## src/rtl/set_replacement_unit.sv

```systemverilog
`default_nettype none
// ============================================================================
// Module   : set_replacement_unit
// Purpose  : Per-set victim way selector for an N-way set-associative cache.
//            Tracks replacement state for every set and, when queried,
//            registers the victim way for the queried set.
//            MODE = 0 : true LRU, one age counter per way (0 = MRU).
//            MODE = 1 : FIFO, one round-robin fill pointer per set.
// Revision : 1.0 - initial release
// ----------------------------------------------------------------------------
// Optional feature macro : SET_REPLACEMENT_INVALID_PRIORITY_EN
//   Adds per-way valid bits and an invalidate port. The lowest-index invalid
//   way is then preferred over the policy victim.
// ----------------------------------------------------------------------------
// Ports
//   clock            in   rising-edge clock
//   reset            in   asynchronous reset, active low
//   enable           in   global update / output-hold control
//   accessValid      in   access to (accessSet, accessWay) this cycle
//   accessFill       in   1 = line fill, 0 = hit
//   accessSet        in   set index of the access
//   accessWay        in   way index of the access
//   queryValid       in   request a victim for querySet
//   querySet         in   set index of the query
//   invalidateValid  in   (macro only) clear valid bit of a way
//   invalidateSet    in   (macro only) set index of the invalidate
//   invalidateWay    in   (macro only) way index of the invalidate
//   replacementWay   out  registered victim way
//   replacementValid out  replacementWay answers the last query
// ============================================================================
module set_replacement_unit #(
  parameter int NUMBER_OF_WAYS = 4,
  parameter int NUMBER_OF_SETS = 1,
  parameter int MODE           = 0,
  parameter int WAY_WIDTH      = (NUMBER_OF_WAYS > 1) ? $clog2(NUMBER_OF_WAYS) : 1,
  parameter int SET_WIDTH      = (NUMBER_OF_SETS > 1) ? $clog2(NUMBER_OF_SETS) : 1
) (
  input  logic                 clock,
  input  logic                 reset,
  input  logic                 enable,
  input  logic                 accessValid,
  input  logic                 accessFill,
  input  logic [SET_WIDTH-1:0] accessSet,
  input  logic [WAY_WIDTH-1:0] accessWay,
  input  logic                 queryValid,
  input  logic [SET_WIDTH-1:0] querySet,
`ifdef SET_REPLACEMENT_INVALID_PRIORITY_EN
  input  logic                 invalidateValid,
  input  logic [SET_WIDTH-1:0] invalidateSet,
  input  logic [WAY_WIDTH-1:0] invalidateWay,
`endif
  output logic [WAY_WIDTH-1:0] replacementWay,
  output logic                 replacementValid
);

  localparam logic [WAY_WIDTH-1:0] c_lastWay = WAY_WIDTH'(NUMBER_OF_WAYS - 1);

  // Range qualification: out-of-range accesses are dropped, out-of-range
  // queries answer way 0. Safe indices keep array reads in bounds.
  logic                 w_accessWayOk;
  logic                 w_accessSetOk;
  logic                 w_querySetOk;
  logic                 w_accessEn;
  logic [SET_WIDTH-1:0] w_accessIdx;
  logic [SET_WIDTH-1:0] w_queryIdx;
  logic [WAY_WIDTH-1:0] w_policyVictim;
  logic [WAY_WIDTH-1:0] w_victim;

  assign w_accessWayOk = (32'(accessWay) < NUMBER_OF_WAYS);
  assign w_accessSetOk = (32'(accessSet) < NUMBER_OF_SETS);
  assign w_querySetOk  = (32'(querySet)  < NUMBER_OF_SETS);
  assign w_accessEn    = enable && accessValid && w_accessWayOk && w_accessSetOk;
  assign w_accessIdx   = w_accessSetOk ? accessSet : '0;
  assign w_queryIdx    = w_querySetOk  ? querySet  : '0;

  generate
    if (MODE == 0) begin : g_lru
      // Ages are a permutation of 0..NUMBER_OF_WAYS-1 per set; the way
      // holding the maximum age is the least recently used.
      logic [WAY_WIDTH-1:0] r_age [NUMBER_OF_SETS][NUMBER_OF_WAYS];
      logic [WAY_WIDTH-1:0] w_accessAge;
      logic                 w_unusedFill;

      // Hits and fills age the set identically.
      assign w_unusedFill = accessFill;

      always_comb begin
        w_accessAge = '0;
        for (int w = 0; w < NUMBER_OF_WAYS; w++) begin
          if (WAY_WIDTH'(w) == accessWay) begin
            w_accessAge = r_age[w_accessIdx][w];
          end
        end
      end

      always_comb begin
        w_policyVictim = '0;
        for (int w = 0; w < NUMBER_OF_WAYS; w++) begin
          if (r_age[w_queryIdx][w] == c_lastWay) begin
            w_policyVictim = WAY_WIDTH'(w);
          end
        end
      end

      always_ff @(posedge clock or negedge reset) begin
        if (!reset) begin
          for (int s = 0; s < NUMBER_OF_SETS; s++) begin
            for (int w = 0; w < NUMBER_OF_WAYS; w++) begin
              r_age[s][w] <= WAY_WIDTH'(w);
            end
          end
        end else if (w_accessEn) begin
          // Only ways younger than the accessed one age; older ones keep
          // their rank, which preserves the permutation.
          for (int w = 0; w < NUMBER_OF_WAYS; w++) begin
            if (WAY_WIDTH'(w) == accessWay) begin
              r_age[w_accessIdx][w] <= '0;
            end else if (r_age[w_accessIdx][w] < w_accessAge) begin
              r_age[w_accessIdx][w] <= r_age[w_accessIdx][w] + WAY_WIDTH'(1);
            end
          end
        end
      end
    end else begin : g_fifo
      // One fill pointer per set; hits leave it untouched.
      logic [WAY_WIDTH-1:0] r_pointer [NUMBER_OF_SETS];

      assign w_policyVictim = r_pointer[w_queryIdx];

      always_ff @(posedge clock or negedge reset) begin
        if (!reset) begin
          for (int s = 0; s < NUMBER_OF_SETS; s++) begin
            r_pointer[s] <= '0;
          end
        end else if (w_accessEn && accessFill) begin
          r_pointer[w_accessIdx] <= (r_pointer[w_accessIdx] == c_lastWay) ?
                                    '0 : r_pointer[w_accessIdx] + WAY_WIDTH'(1);
        end
      end
    end
  endgenerate

`ifdef SET_REPLACEMENT_INVALID_PRIORITY_EN
  logic [NUMBER_OF_WAYS-1:0] r_valid [NUMBER_OF_SETS];
  logic                      w_invalidateEn;
  logic [SET_WIDTH-1:0]      w_invalidateIdx;
  logic                      w_hasInvalid;
  logic [WAY_WIDTH-1:0]      w_invalidWay;

  assign w_invalidateEn  = enable && invalidateValid &&
                           (32'(invalidateWay) < NUMBER_OF_WAYS) &&
                           (32'(invalidateSet) < NUMBER_OF_SETS);
  assign w_invalidateIdx = (32'(invalidateSet) < NUMBER_OF_SETS) ? invalidateSet : '0;

  always_ff @(posedge clock or negedge reset) begin
    if (!reset) begin
      for (int s = 0; s < NUMBER_OF_SETS; s++) begin
        r_valid[s] <= '0;
      end
    end else begin
      if (w_invalidateEn) begin
        r_valid[w_invalidateIdx][invalidateWay] <= 1'b0;
      end
      // Placed second so a fill to the same way in the same cycle wins.
      if (w_accessEn && accessFill) begin
        r_valid[w_accessIdx][accessWay] <= 1'b1;
      end
    end
  end

  // Scan downward so the lowest-index invalid way is the final pick.
  always_comb begin
    w_hasInvalid = 1'b0;
    w_invalidWay = '0;
    for (int w = NUMBER_OF_WAYS - 1; w >= 0; w--) begin
      if (!r_valid[w_queryIdx][w]) begin
        w_hasInvalid = 1'b1;
        w_invalidWay = WAY_WIDTH'(w);
      end
    end
  end

  assign w_victim = w_hasInvalid ? w_invalidWay : w_policyVictim;
`else
  assign w_victim = w_policyVictim;
`endif

  // Query result is taken from pre-edge state: no bypass of a same-cycle
  // access to the queried set.
  always_ff @(posedge clock or negedge reset) begin
    if (!reset) begin
      replacementWay   <= '0;
      replacementValid <= 1'b0;
    end else if (enable) begin
      replacementValid <= queryValid;
      if (queryValid) begin
        replacementWay <= w_querySetOk ? w_victim : '0;
      end
    end
  end

endmodule
`default_nettype wire

```

## config.mk

```make
export PLATFORM = asap7
export DESIGN_NAME = set_replacement_unit
export DESIGN_NICKNAME = d
export VERILOG_FILES = /design/src/rtl/set_replacement_unit.sv
export SDC_FILE = /design/constraint.sdc
export NUM_CORES = 1
export LEC_CHECK = 0
export BUFFER_PORTS_ARGS = -buffer_cell BUFx4_ASAP7_75t_R
export CAP_MARGIN = 10
export CORE_UTILIZATION = 60
export CORNER = TC
export CTS_BUF_LIST = BUFx8_ASAP7_75t_R
export CTS_CLUSTER_DIAMETER = 30
export CTS_CLUSTER_SIZE = 25
export DETAILED_ROUTE_END_ITERATION = 8
export PLACE_DENSITY_LB_ADDON = 0.1
export SLEW_MARGIN = 20
export SYNTH_ARGS = -nofsm -noshare
export SYNTH_HDL_FRONTEND = slang
export SYNTH_SLANG_ARGS = --single-unit
```

## constraint.sdc

```tcl
# times in ps, capacitances in fF
create_clock -name clock -period 610 [get_ports clock]
set_clock_uncertainty 20 [all_clocks]
set_input_delay 122 -clock clock [delete_from_list [all_inputs] [get_ports clock]]
set_output_delay 122 -clock clock [all_outputs]
set_load 1 [all_outputs]
```

==> results of run 1 <==
[state kept, by name, indices dropped and copies added (netlist names)]
| signal | cells |
|---|---|
| replacementWay | 2 |
| replacementValid | 1 |
| g_lru.r_age | 8 |
[metal layers]
metal,global-route usage [%],vias up
M6,0,0
M1,-,343
M3,12.4,84
M7,0,-
M5,2.50,0
M4,1.73,9
M2,14.9,490
[worst max-delay path: cells and delay by family]
kind / cells / cell delay (ps)
buffers and inverters: 1 / 30
and+or+nand+nor: 1 / 11
AOI/OAI and AO/OA: 4 / 157
[worst paths after layout]
check                              endpoint  slack (ps)  cells past startpoint
max reg2reg                  g_lru.r_age[2]         327                      5
max                          g_lru.r_age[6]         304                      6
min reg2reg                replacementValid          37                      1
min in group asynchronous    g_lru.r_age[5]          61                      1
max in group asynchronous    g_lru.r_age[1]         482                      1
min                        replacementValid          37                      1
[area by class of cell]
class / count / share of cell area [%]
tap: 30 / 6.20
tie: 11 / 3.41
inverter: 13 / 4.34
clock buffer: 3 / 3.72
timing repair buffer: 11 / 7.96
sequential: 11 / 29.6
multi-input combinational: 58 / 44.5
clock inverter: 1 / 0.310
[through the flow]
step | std cells | hold slack, ps | worst slack (ps) | total power, mW | cell area, um^2
floorplan | 96 | 34.9 | 292 | 0.0760 | 11.9
detailed placement | 134 | 37.7 | 262 | 0.0829 | 13.5
global placement | 134 | 36.6 | 264 | 0.0821 | 13.5
CTS | 138 | 37.6 | 306 | 0.108 | 14.1
finish | 138 | 37.0 | 304 | 0.108 | 14.1
global route | 138 | 38.8 | 301 | 0.111 | 14.1
[kinds of logic after synthesis]
family	Yosys count
other	1
AND/OR/NAND/NOR	22
buffers and inverters	16
AO/OA/AOI/OAI	36
flip-flops	11
[synth_stat cells, types with 2 or more instances]
cell type    count  area share (%)
AOI21x1          3             3.1
AO221x2          2             2.8
AND3x1           3             2.3
AND2x2           3             2.3
AND4x2           2             2.0
AO221x1          2             2.6
AO21x2           2             1.8
INVx1           12             4.6
OA211x2          6             6.1
DFFASRHQNx1     11              37
NOR2x1           2             1.5
OR2x2            3             2.3
AOI211x1         3             4.6
OR3x1            2             1.5
BUFx3            2             1.5
AO21x1          13              10
NAND2x1          5             3.8
[power by group]
| group | internal (mW) | switching (mW) |
|---|---|---|
| sequential | 0.0306 | 0.0103 |
| combinational | 0.0228 | 0.0197 |
| clock | 0.0169 | 0.00761 |
| total | 0.0702 | 0.0376 |
==> flow_summary.json, run 1 <==
{
  "hold_viol": 0,
  "worstPathCellList": "BUFx4, NAND2x1, OA211x2, AO21x2, OA211x2, AO221x2",
  "clock-sinks": 11,
  "worstHoldPathType": "reg -> reg",
  "crit_start": "accessWay[1]",
  "drt-m2-wl_um": 73,
  "n_antenna_cell": 0,
  "m3_length_um": 99,
  "start_util_pct": 65.2,
  "num_vias": 926,
  "cp-start-kind": "primary input",
  "ys_warn_count": 1,
  "clock_latency_ps": 42,
  "syn_area_per_cell_um2": 0.133,
  "worstPathRequired_ps": 626,
  "h-tree-depth": 1,
  "cp_max_fo": 12,
  "multiInputGateArea_um2": 6.27,
  "dieArea_um2": 40.5,
  "synth_compound_area_share_pct": 36.8,
  "total_leakage_power_nw": 9.40,
  "routed_wl_um": 203,
  "fmax_mhz": 3270,
  "rsz0062_at_grt": "no",
  "drcViolationCount": 0,
  "globalplace.congestion": 0.491,
  "die_w_um": 6.36,
  "slew_violations": 0,
  "num-fill-cells": 80,
  "grt_max_degree": 13,
  "cts_resized": 0,
  "seq_area_um2": 4.17,
  "viasPerCell": 6.71,
  "synthAdderAreaFrac_pct": 0,
  "syn_area_um2": 11.4,
  "critPathKind": "in -> reg",
  "clockBufferDepth": 2,
  "dieHeight_um": 6.36,
  "fin_util_pct": 80.6,
  "yosysSeqAreaShare_pct": 36.5,
  "overflow": 0,
  "max_slew_margin_pct": 72.7,
  "drt_iter0_markers": 7,
  "final_cell_mix": "13 x INVx1, 13 x AO21x1, 11 x DFFASRHQNx1, 11 x TIEHIx1, 11 x BUFx4",
  "dr_wl_m4_um": 23,
  "crit_slowest_cell": "AO21x2",
  "grt_pass1_wl_um": 342,
  "port_buffers": 11,
  "arrival_ps": 322,
  "track_usage_pct": 6.43,
  "pin_count": 13,
  "setup_viol": 0,
  "r2r_start": "g_lru.r_age[5]",
  "dp_hpwl_um": 150,
  "avgRoutedWirePerCell_um": 1.47,
  "crit_top_cell": "OA211x2",
  "core_area_um2": 17.5,
  "synthXorXnorAreaFrac_pct": 0,
  "setup_tns_ps": 0,
  "max_slew.worst_pin.slew_ps": 87.5,
  "path_clk_slew_ps": 11,
  "ys_ff_latch": 11,
  "synthSimpleGateAreaFrac_pct": 18.1,
  "async_reset_ff_share_pct": 100,
  "rows": 15,
  "maxCapViolations": 0,
  "period_share_pct": 50.1,
  "synth_cell_types": 27,
  "worst_hold_startpoint": "replacementValid",
  "max_stage_delay_ps": 44,
  "cts_setup_buffers": 0,
  "ys.flop_type": "DFFASRHQNx1",
  "root_buffer": "BUFx8",
  "syn-instance-count": 86,
  "layout-drive-gt1-share_pct": 31.5,
  "ir_drop_uv": 2110,
  "numCtsBuffers": 3,
  "firstDrtPassIters": 4,
  "min_period_ps": 306,
  "status": "completed",
  "ant_nets": 0,
  "nets": 119,
  "top_layer": "M5",
  "synth_comb_area_leader": "compound AO/OA/AOI/OAI gates",
  "cp-end-kind": "register",
  "layout-area-overhead-vs-synth_pct": 23.5,
  "powerDensity_nw_per_um2": 7650,
  "grt_pass1_vias": 794,
  "tritoncts": "built",
  "ctsHoldBuffers": 0
}
No activity file was read; power rests on OpenSTA's default activity.
==> run 2: changes to the inputs <==
Settings changed: CORE_UTILIZATION 60 to 52.
Clock period 610 ps to 280 ps, I/O delays scaled along.
==> run 2 against run 1 <==
  * Critical path depth fell by 1
  * Flip-flop and latch count did not move
  * Count of clock-buffer cells in the layout did not move
  * Utilization fell by 10 points
  * Sequential share of layout area fell by 1.8 points
  * Combinational power rose to 2.8 times the previous value
  * Critical endpoint unchanged
  * Final cell count rose by 9.4%
  * Largest cell class unchanged
==> flow_summary.json, run 2 (synthesis results as in run 1) <==
{
  "period_share_pct": 91.9,
  "layout-drive-gt1-share_pct": 36.8,
  "status": "completed",
  "regMostFlops": "g_lru.r_age",
  "dr_wl_m4_um": 20,
  "fmax_mhz": 3880,
  "cp-end-kind": "register",
  "top_regs": "g_lru.r_age: 8 flops, replacementWay: 2 flops, replacementValid: 1 flops",
  "die_w_um": 6.69,
  "drcViolationCount": 0,
  "n_antenna_cell": 0,
  "maxCapViolations": 0,
  "ir_drop_uv": 6440,
  "cts_setup_buffers": 0,
  "firstDrtPassIters": 2,
  "port_buffers": 11,
  "clock_latency_ps": 43,
  "slew_violations": 0,
  "viasPerCell": 6.28,
  "grt_pass1_vias": 884,
  "worstPathRequired_ps": 285,
  "root_buffer": "BUFx8",
  "hold_viol": 0,
  "cp_max_fo": 12,
  "powerDensity_nw_per_um2": 16900,
  "drt-m2-wl_um": 81,
  "finalPower_uw": 253,
  "setup_tns_ps": 0,
  "total_leakage_power_nw": 10.4,
  "num_vias": 948,
  "final_cell_mix": "13 x INVx1, 13 x AO21x1, 11 x DFFASRHQNx1, 11 x TIEHIx1, 11 x BUFx4",
  "m3_length_um": 120,
  "rows": 17,
  "critPathKind": "reg -> reg",
  "drt_iter0_markers": 29,
  "max_slew.worst_pin.slew_ps": 89.4,
  "clockBufferDepth": 2,
  "reg2reg_slack_ps": 23,
  "start_util_pct": 53.6,
  "nets": 128,
  "overflow": 0,
  "grt_pass1_wl_um": 385,
  "dp_hpwl_um": 173,
  "dieHeight_um": 6.69,
  "core_area_um2": 21.3,
  "rsz0062_at_grt": "no",
  "path_clk_slew_ps": 12,
  "grt_max_degree": 13,
  "numCtsBuffers": 3,
  "max_slew_margin_pct": 72.1,
  "layout-area-overhead-vs-synth_pct": 31.3,
  "min_period_ps": 257,
  "avgRoutedWirePerCell_um": 1.53,
  "arrival_ps": 262,
  "globalplace.congestion": 0.487,
  "routed_wl_um": 231,
  "tritoncts": "built",
  "dieArea_um2": 44.7,
  "ant_nets": 0,
  "h-tree-depth": 1,
  "track_usage_pct": 7.13,
  "pin_count": 13,
  "largest_reg_flops": 8,
  "clock-sinks": 11,
  "worstHoldPathType": "in -> async",
  "setup_viol": 0,
  "cp-start-kind": "register",
  "top_layer": "M5"
}
[run 2: changes by cell type in the layout (fill, tap and decap cells not counted)]
cell | previous run | this run
BUFx3 | 0 | 8
BUFx2 | 0 | 1
[run 2: what timing repair did]
action	in CTS	in global routing
resized for setup	0	0
hold buffers	1	0
hold endpoints to repair	11	0
endpoints found under the setup margin	0	0
[run 2: worst paths after layout]
kind	from	to	cells past startpoint
setup / recovery	g_lru.r_age[5]	g_lru.r_age[6]	5
hold / removal	reset	g_lru.r_age[5]	2
setup reg to reg	g_lru.r_age[5]	g_lru.r_age[6]	5
hold reg to reg	replacementValid	replacementValid	1
max in group asynchronous	reset	g_lru.r_age[0]	2
min in group clock	enable	replacementValid	2
[run 2: layout make-up]
cell class	instances	area [um^2]
Clock buffer	3	0.525
Clock inverter	1	0.0437
Fill cell	126	6.33
Inverter	13	0.612
Multi-Input combinational cell	58	6.27
Sequential cell	11	4.17
Tap cell	34	0.991
Tie cell	11	0.481
Timing Repair Buffer	20	1.90
[run 2: stage by stage]
stage	setup slack (ps)	cells	hold slack, ps	instance area [um^2]	utilization (%)
2_1_floorplan	11.1	96	9.33	11.9	-
3_3_place_gp	5.52	146	36.8	14.3	67.3
3_5_place_dp	1.62	146	40.9	14.3	67.3
4_1_cts	25.6	151	11.5	15.0	70.3
5_1_grt	18.6	151	10.5	15.0	70.3
6_report	22.5	151	10.9	15.0	70.3
[run 2: power breakdown]
group / internal (mW) / total, mW / switching (mW)
Clock: 0.0369 / 0.0541 / 0.0172
Combinational: 0.0625 / 0.121 / 0.0586
Sequential: 0.0665 / 0.0783 / 0.0119
[run 2: worst max-delay path: stages (launching register included)]
cell	delay (ps)
DFFASRHQNx1	61
INVx1	26
OA21x2	29
AO21x2	37
OA211x2	36
AO221x2	28
[run 2: metal layers]
layer / vias to the layer above / GRT usage, %
M1: 361 / -
M2: 513 / 15.8
M3: 62 / 14.2
M4: 12 / 1.85
M5: 0 / 2.99
M6: 0 / 0
M7: - / 0
==> run 3: changes to the inputs <==
Settings changed: CELL_PAD_IN_SITES_DETAIL_PLACEMENT set to 1, CELL_PAD_IN_SITES_GLOBAL_PLACEMENT set to 1, CORE_UTILIZATION 52 to 50.
Clock period 280 ps to 330 ps, I/O delays scaled along.
==> run 3 against run 2 <==
  * Worst hold slack got worse by 5.8 ps
  * Critical endpoint unchanged
  * Highest routed layer unchanged
  * Count of clock-buffer cells in the layout unchanged
  * Critical path type unchanged
  * Largest power group unchanged
  * Total power decreased by 19%
==> flow_summary.json, run 3 (synthesis results as in run 1) <==
{
  "dieHeight_um": 6.78,
  "hold_viol": 0,
  "clock_latency_ps": 43,
  "seq_area_um2": 4.17,
  "top_regs": "g_lru.r_age: 8 flops, replacementWay: 2 flops, replacementValid: 1 flops",
  "reg2reg_slack_ps": 52,
  "regMostFlops": "g_lru.r_age",
  "max_slew_margin_pct": 71.8,
  "max_slew.worst_pin.slew_ps": 90.3,
  "ctsHoldBuffers": 0,
  "firstDrtPassIters": 3,
  "root_buffer": "BUFx8",
  "powerDensity_nw_per_um2": 14300,
  "arrival_ps": 295,
  "crit_top_cell": "OA211x2",
  "globalplace.congestion": 0.489,
  "drcViolationCount": 0,
  "worstHoldPathType": "in -> async",
  "routed_wl_um": 242,
  "critPathKind": "reg -> reg",
  "rsz0062_at_grt": "no",
  "grt_pass1_vias": 920,
  "fmax_mhz": 3600,
  "num-fill-cells": 176,
  "cts_setup_buffers": 0,
  "grt_max_degree": 13,
  "cts_resized": 0,
  "rows": 17,
  "cp_max_fo": 12,
  "period_share_pct": 84.2,
  "tritoncts": "built",
  "layout-drive-gt1-share_pct": 32.1,
  "setup_ws_ps": 52.3,
  "drt_iter0_markers": 26,
  "cp-start-kind": "register",
  "path_clk_slew_ps": 12,
  "overflow": 0,
  "die_w_um": 6.78,
  "worst_r2r_endpoint": "g_lru.r_age[6]",
  "max_stage_delay_ps": 79,
  "grt_pass1_wl_um": 410,
  "multiInputGateArea_um2": 6.27,
  "r2r_start": "g_lru.r_age[3]",
  "final_cell_mix": "13 x INVx1, 13 x AO21x1, 11 x DFFASRHQNx1, 11 x TIEHIx1, 11 x BUFx4",
  "clock-sinks": 11,
  "nets": 120,
  "viasPerCell": 6.71,
  "avgRoutedWirePerCell_um": 1.69,
  "pre_cts_slack_ps": 36.5,
  "port_buffers": 11,
  "track_usage_pct": 7.38,
  "slew_violations": 0,
  "numCtsBuffers": 3,
  "start_util_pct": 52.3,
  "largest_reg_flops": 8,
  "ir_drop_uv": 5560,
  "n_antenna_cell": 0,
  "layout-area-overhead-vs-synth_pct": 25.3,
  "setup_viol": 0,
  "dieArea_um2": 45.9,
  "crit_slowest_cell": "DFFASRHQNx1",
  "clockBufferDepth": 2,
  "reg2reg_depth": 5,
  "num_vias": 960,
  "setup_tns_ps": 0,
  "min_period_ps": 278,
  "total_leakage_power_nw": 9.51,
  "worstPathRequired_ps": 347,
  "maxCapViolations": 0,
  "pin_count": 13,
  "ant_nets": 0,
  "dp_hpwl_um": 175,
  "h-tree-depth": 1,
  "worstPathCellList": "NAND2x1, OA211x2, AO21x2, OA211x2, AO221x2",
  "cp-end-kind": "register",
  "core_area_um2": 21.8,
  "status": "completed"
}
==> run 3: metrics by stage <==
| stage | power, mW | hold slack [ps] | instance area (um^2) | cells | util [%] |
|---|---|---|---|---|---|
| global placement | 0.156 | 36.9 | 13.7 | 139 | 63.0 |
| detailed placement | 0.158 | 38.3 | 13.7 | 139 | 63.0 |
| global route | 0.211 | 5.64 | 14.3 | 143 | 65.6 |
| floorplan | 0.140 | 19.3 | 11.9 | 96 | - |
| CTS | 0.204 | 5.71 | 14.3 | 143 | 65.6 |
| finish | 0.204 | 5.08 | 14.3 | 143 | 65.6 |
==> run 3: routing by layer <==
metal	vias up	track usage (%)	wire, um
M1	345	-	-
M2	532	15.5	86
M3	69	15.2	125
M4	14	2.21	20
M5	0	3.05	9
M6	0	0	0
M7	-	0	0
==> run 3: how the worst max path moves through the flow <==
stage,startpoint,depth (start not counted),slack [ps],endpoint
after global routing,g_lru.r_age[3],5,47,g_lru.r_age[6]
after floorplan,g_lru.r_age[3],6,61,g_lru.r_age[6]
after detailed placement,accessWay[1],6,37,g_lru.r_age[6]
final,g_lru.r_age[3],5,52,g_lru.r_age[6]
after CTS,g_lru.r_age[3],5,53,g_lru.r_age[6]
after global placement,accessWay[1],6,38,g_lru.r_age[6]
==> run 3: final cells by class <==
type	instances	share of cell area (%)
multi-input combinational	58	43.8
sequential	11	29.2
timing repair buffer	12	8.46
tap	34	6.93
inverter	13	4.28
clock buffer	3	3.67
tie	11	3.36
clock inverter	1	0.306
==> run 3: critical path: cells and delay by family, from the launching register on <==
family	cells	cell delay, ps
compound gates	4	157
flops	1	79
simple gates	1	14
==> run 3: power breakdown <==
| part | leakage (nW) | internal (mW) | total (mW) | switching [mW] |
|---|---|---|---|---|
| registers | 1.98 | 0.0565 | 0.0732 | 0.0168 |
| logic | 6.79 | 0.0443 | 0.0857 | 0.0415 |
| clock network | 0.742 | 0.0313 | 0.0455 | 0.0142 |
| total | 9.51 | 0.132 | 0.204 | 0.0724 |
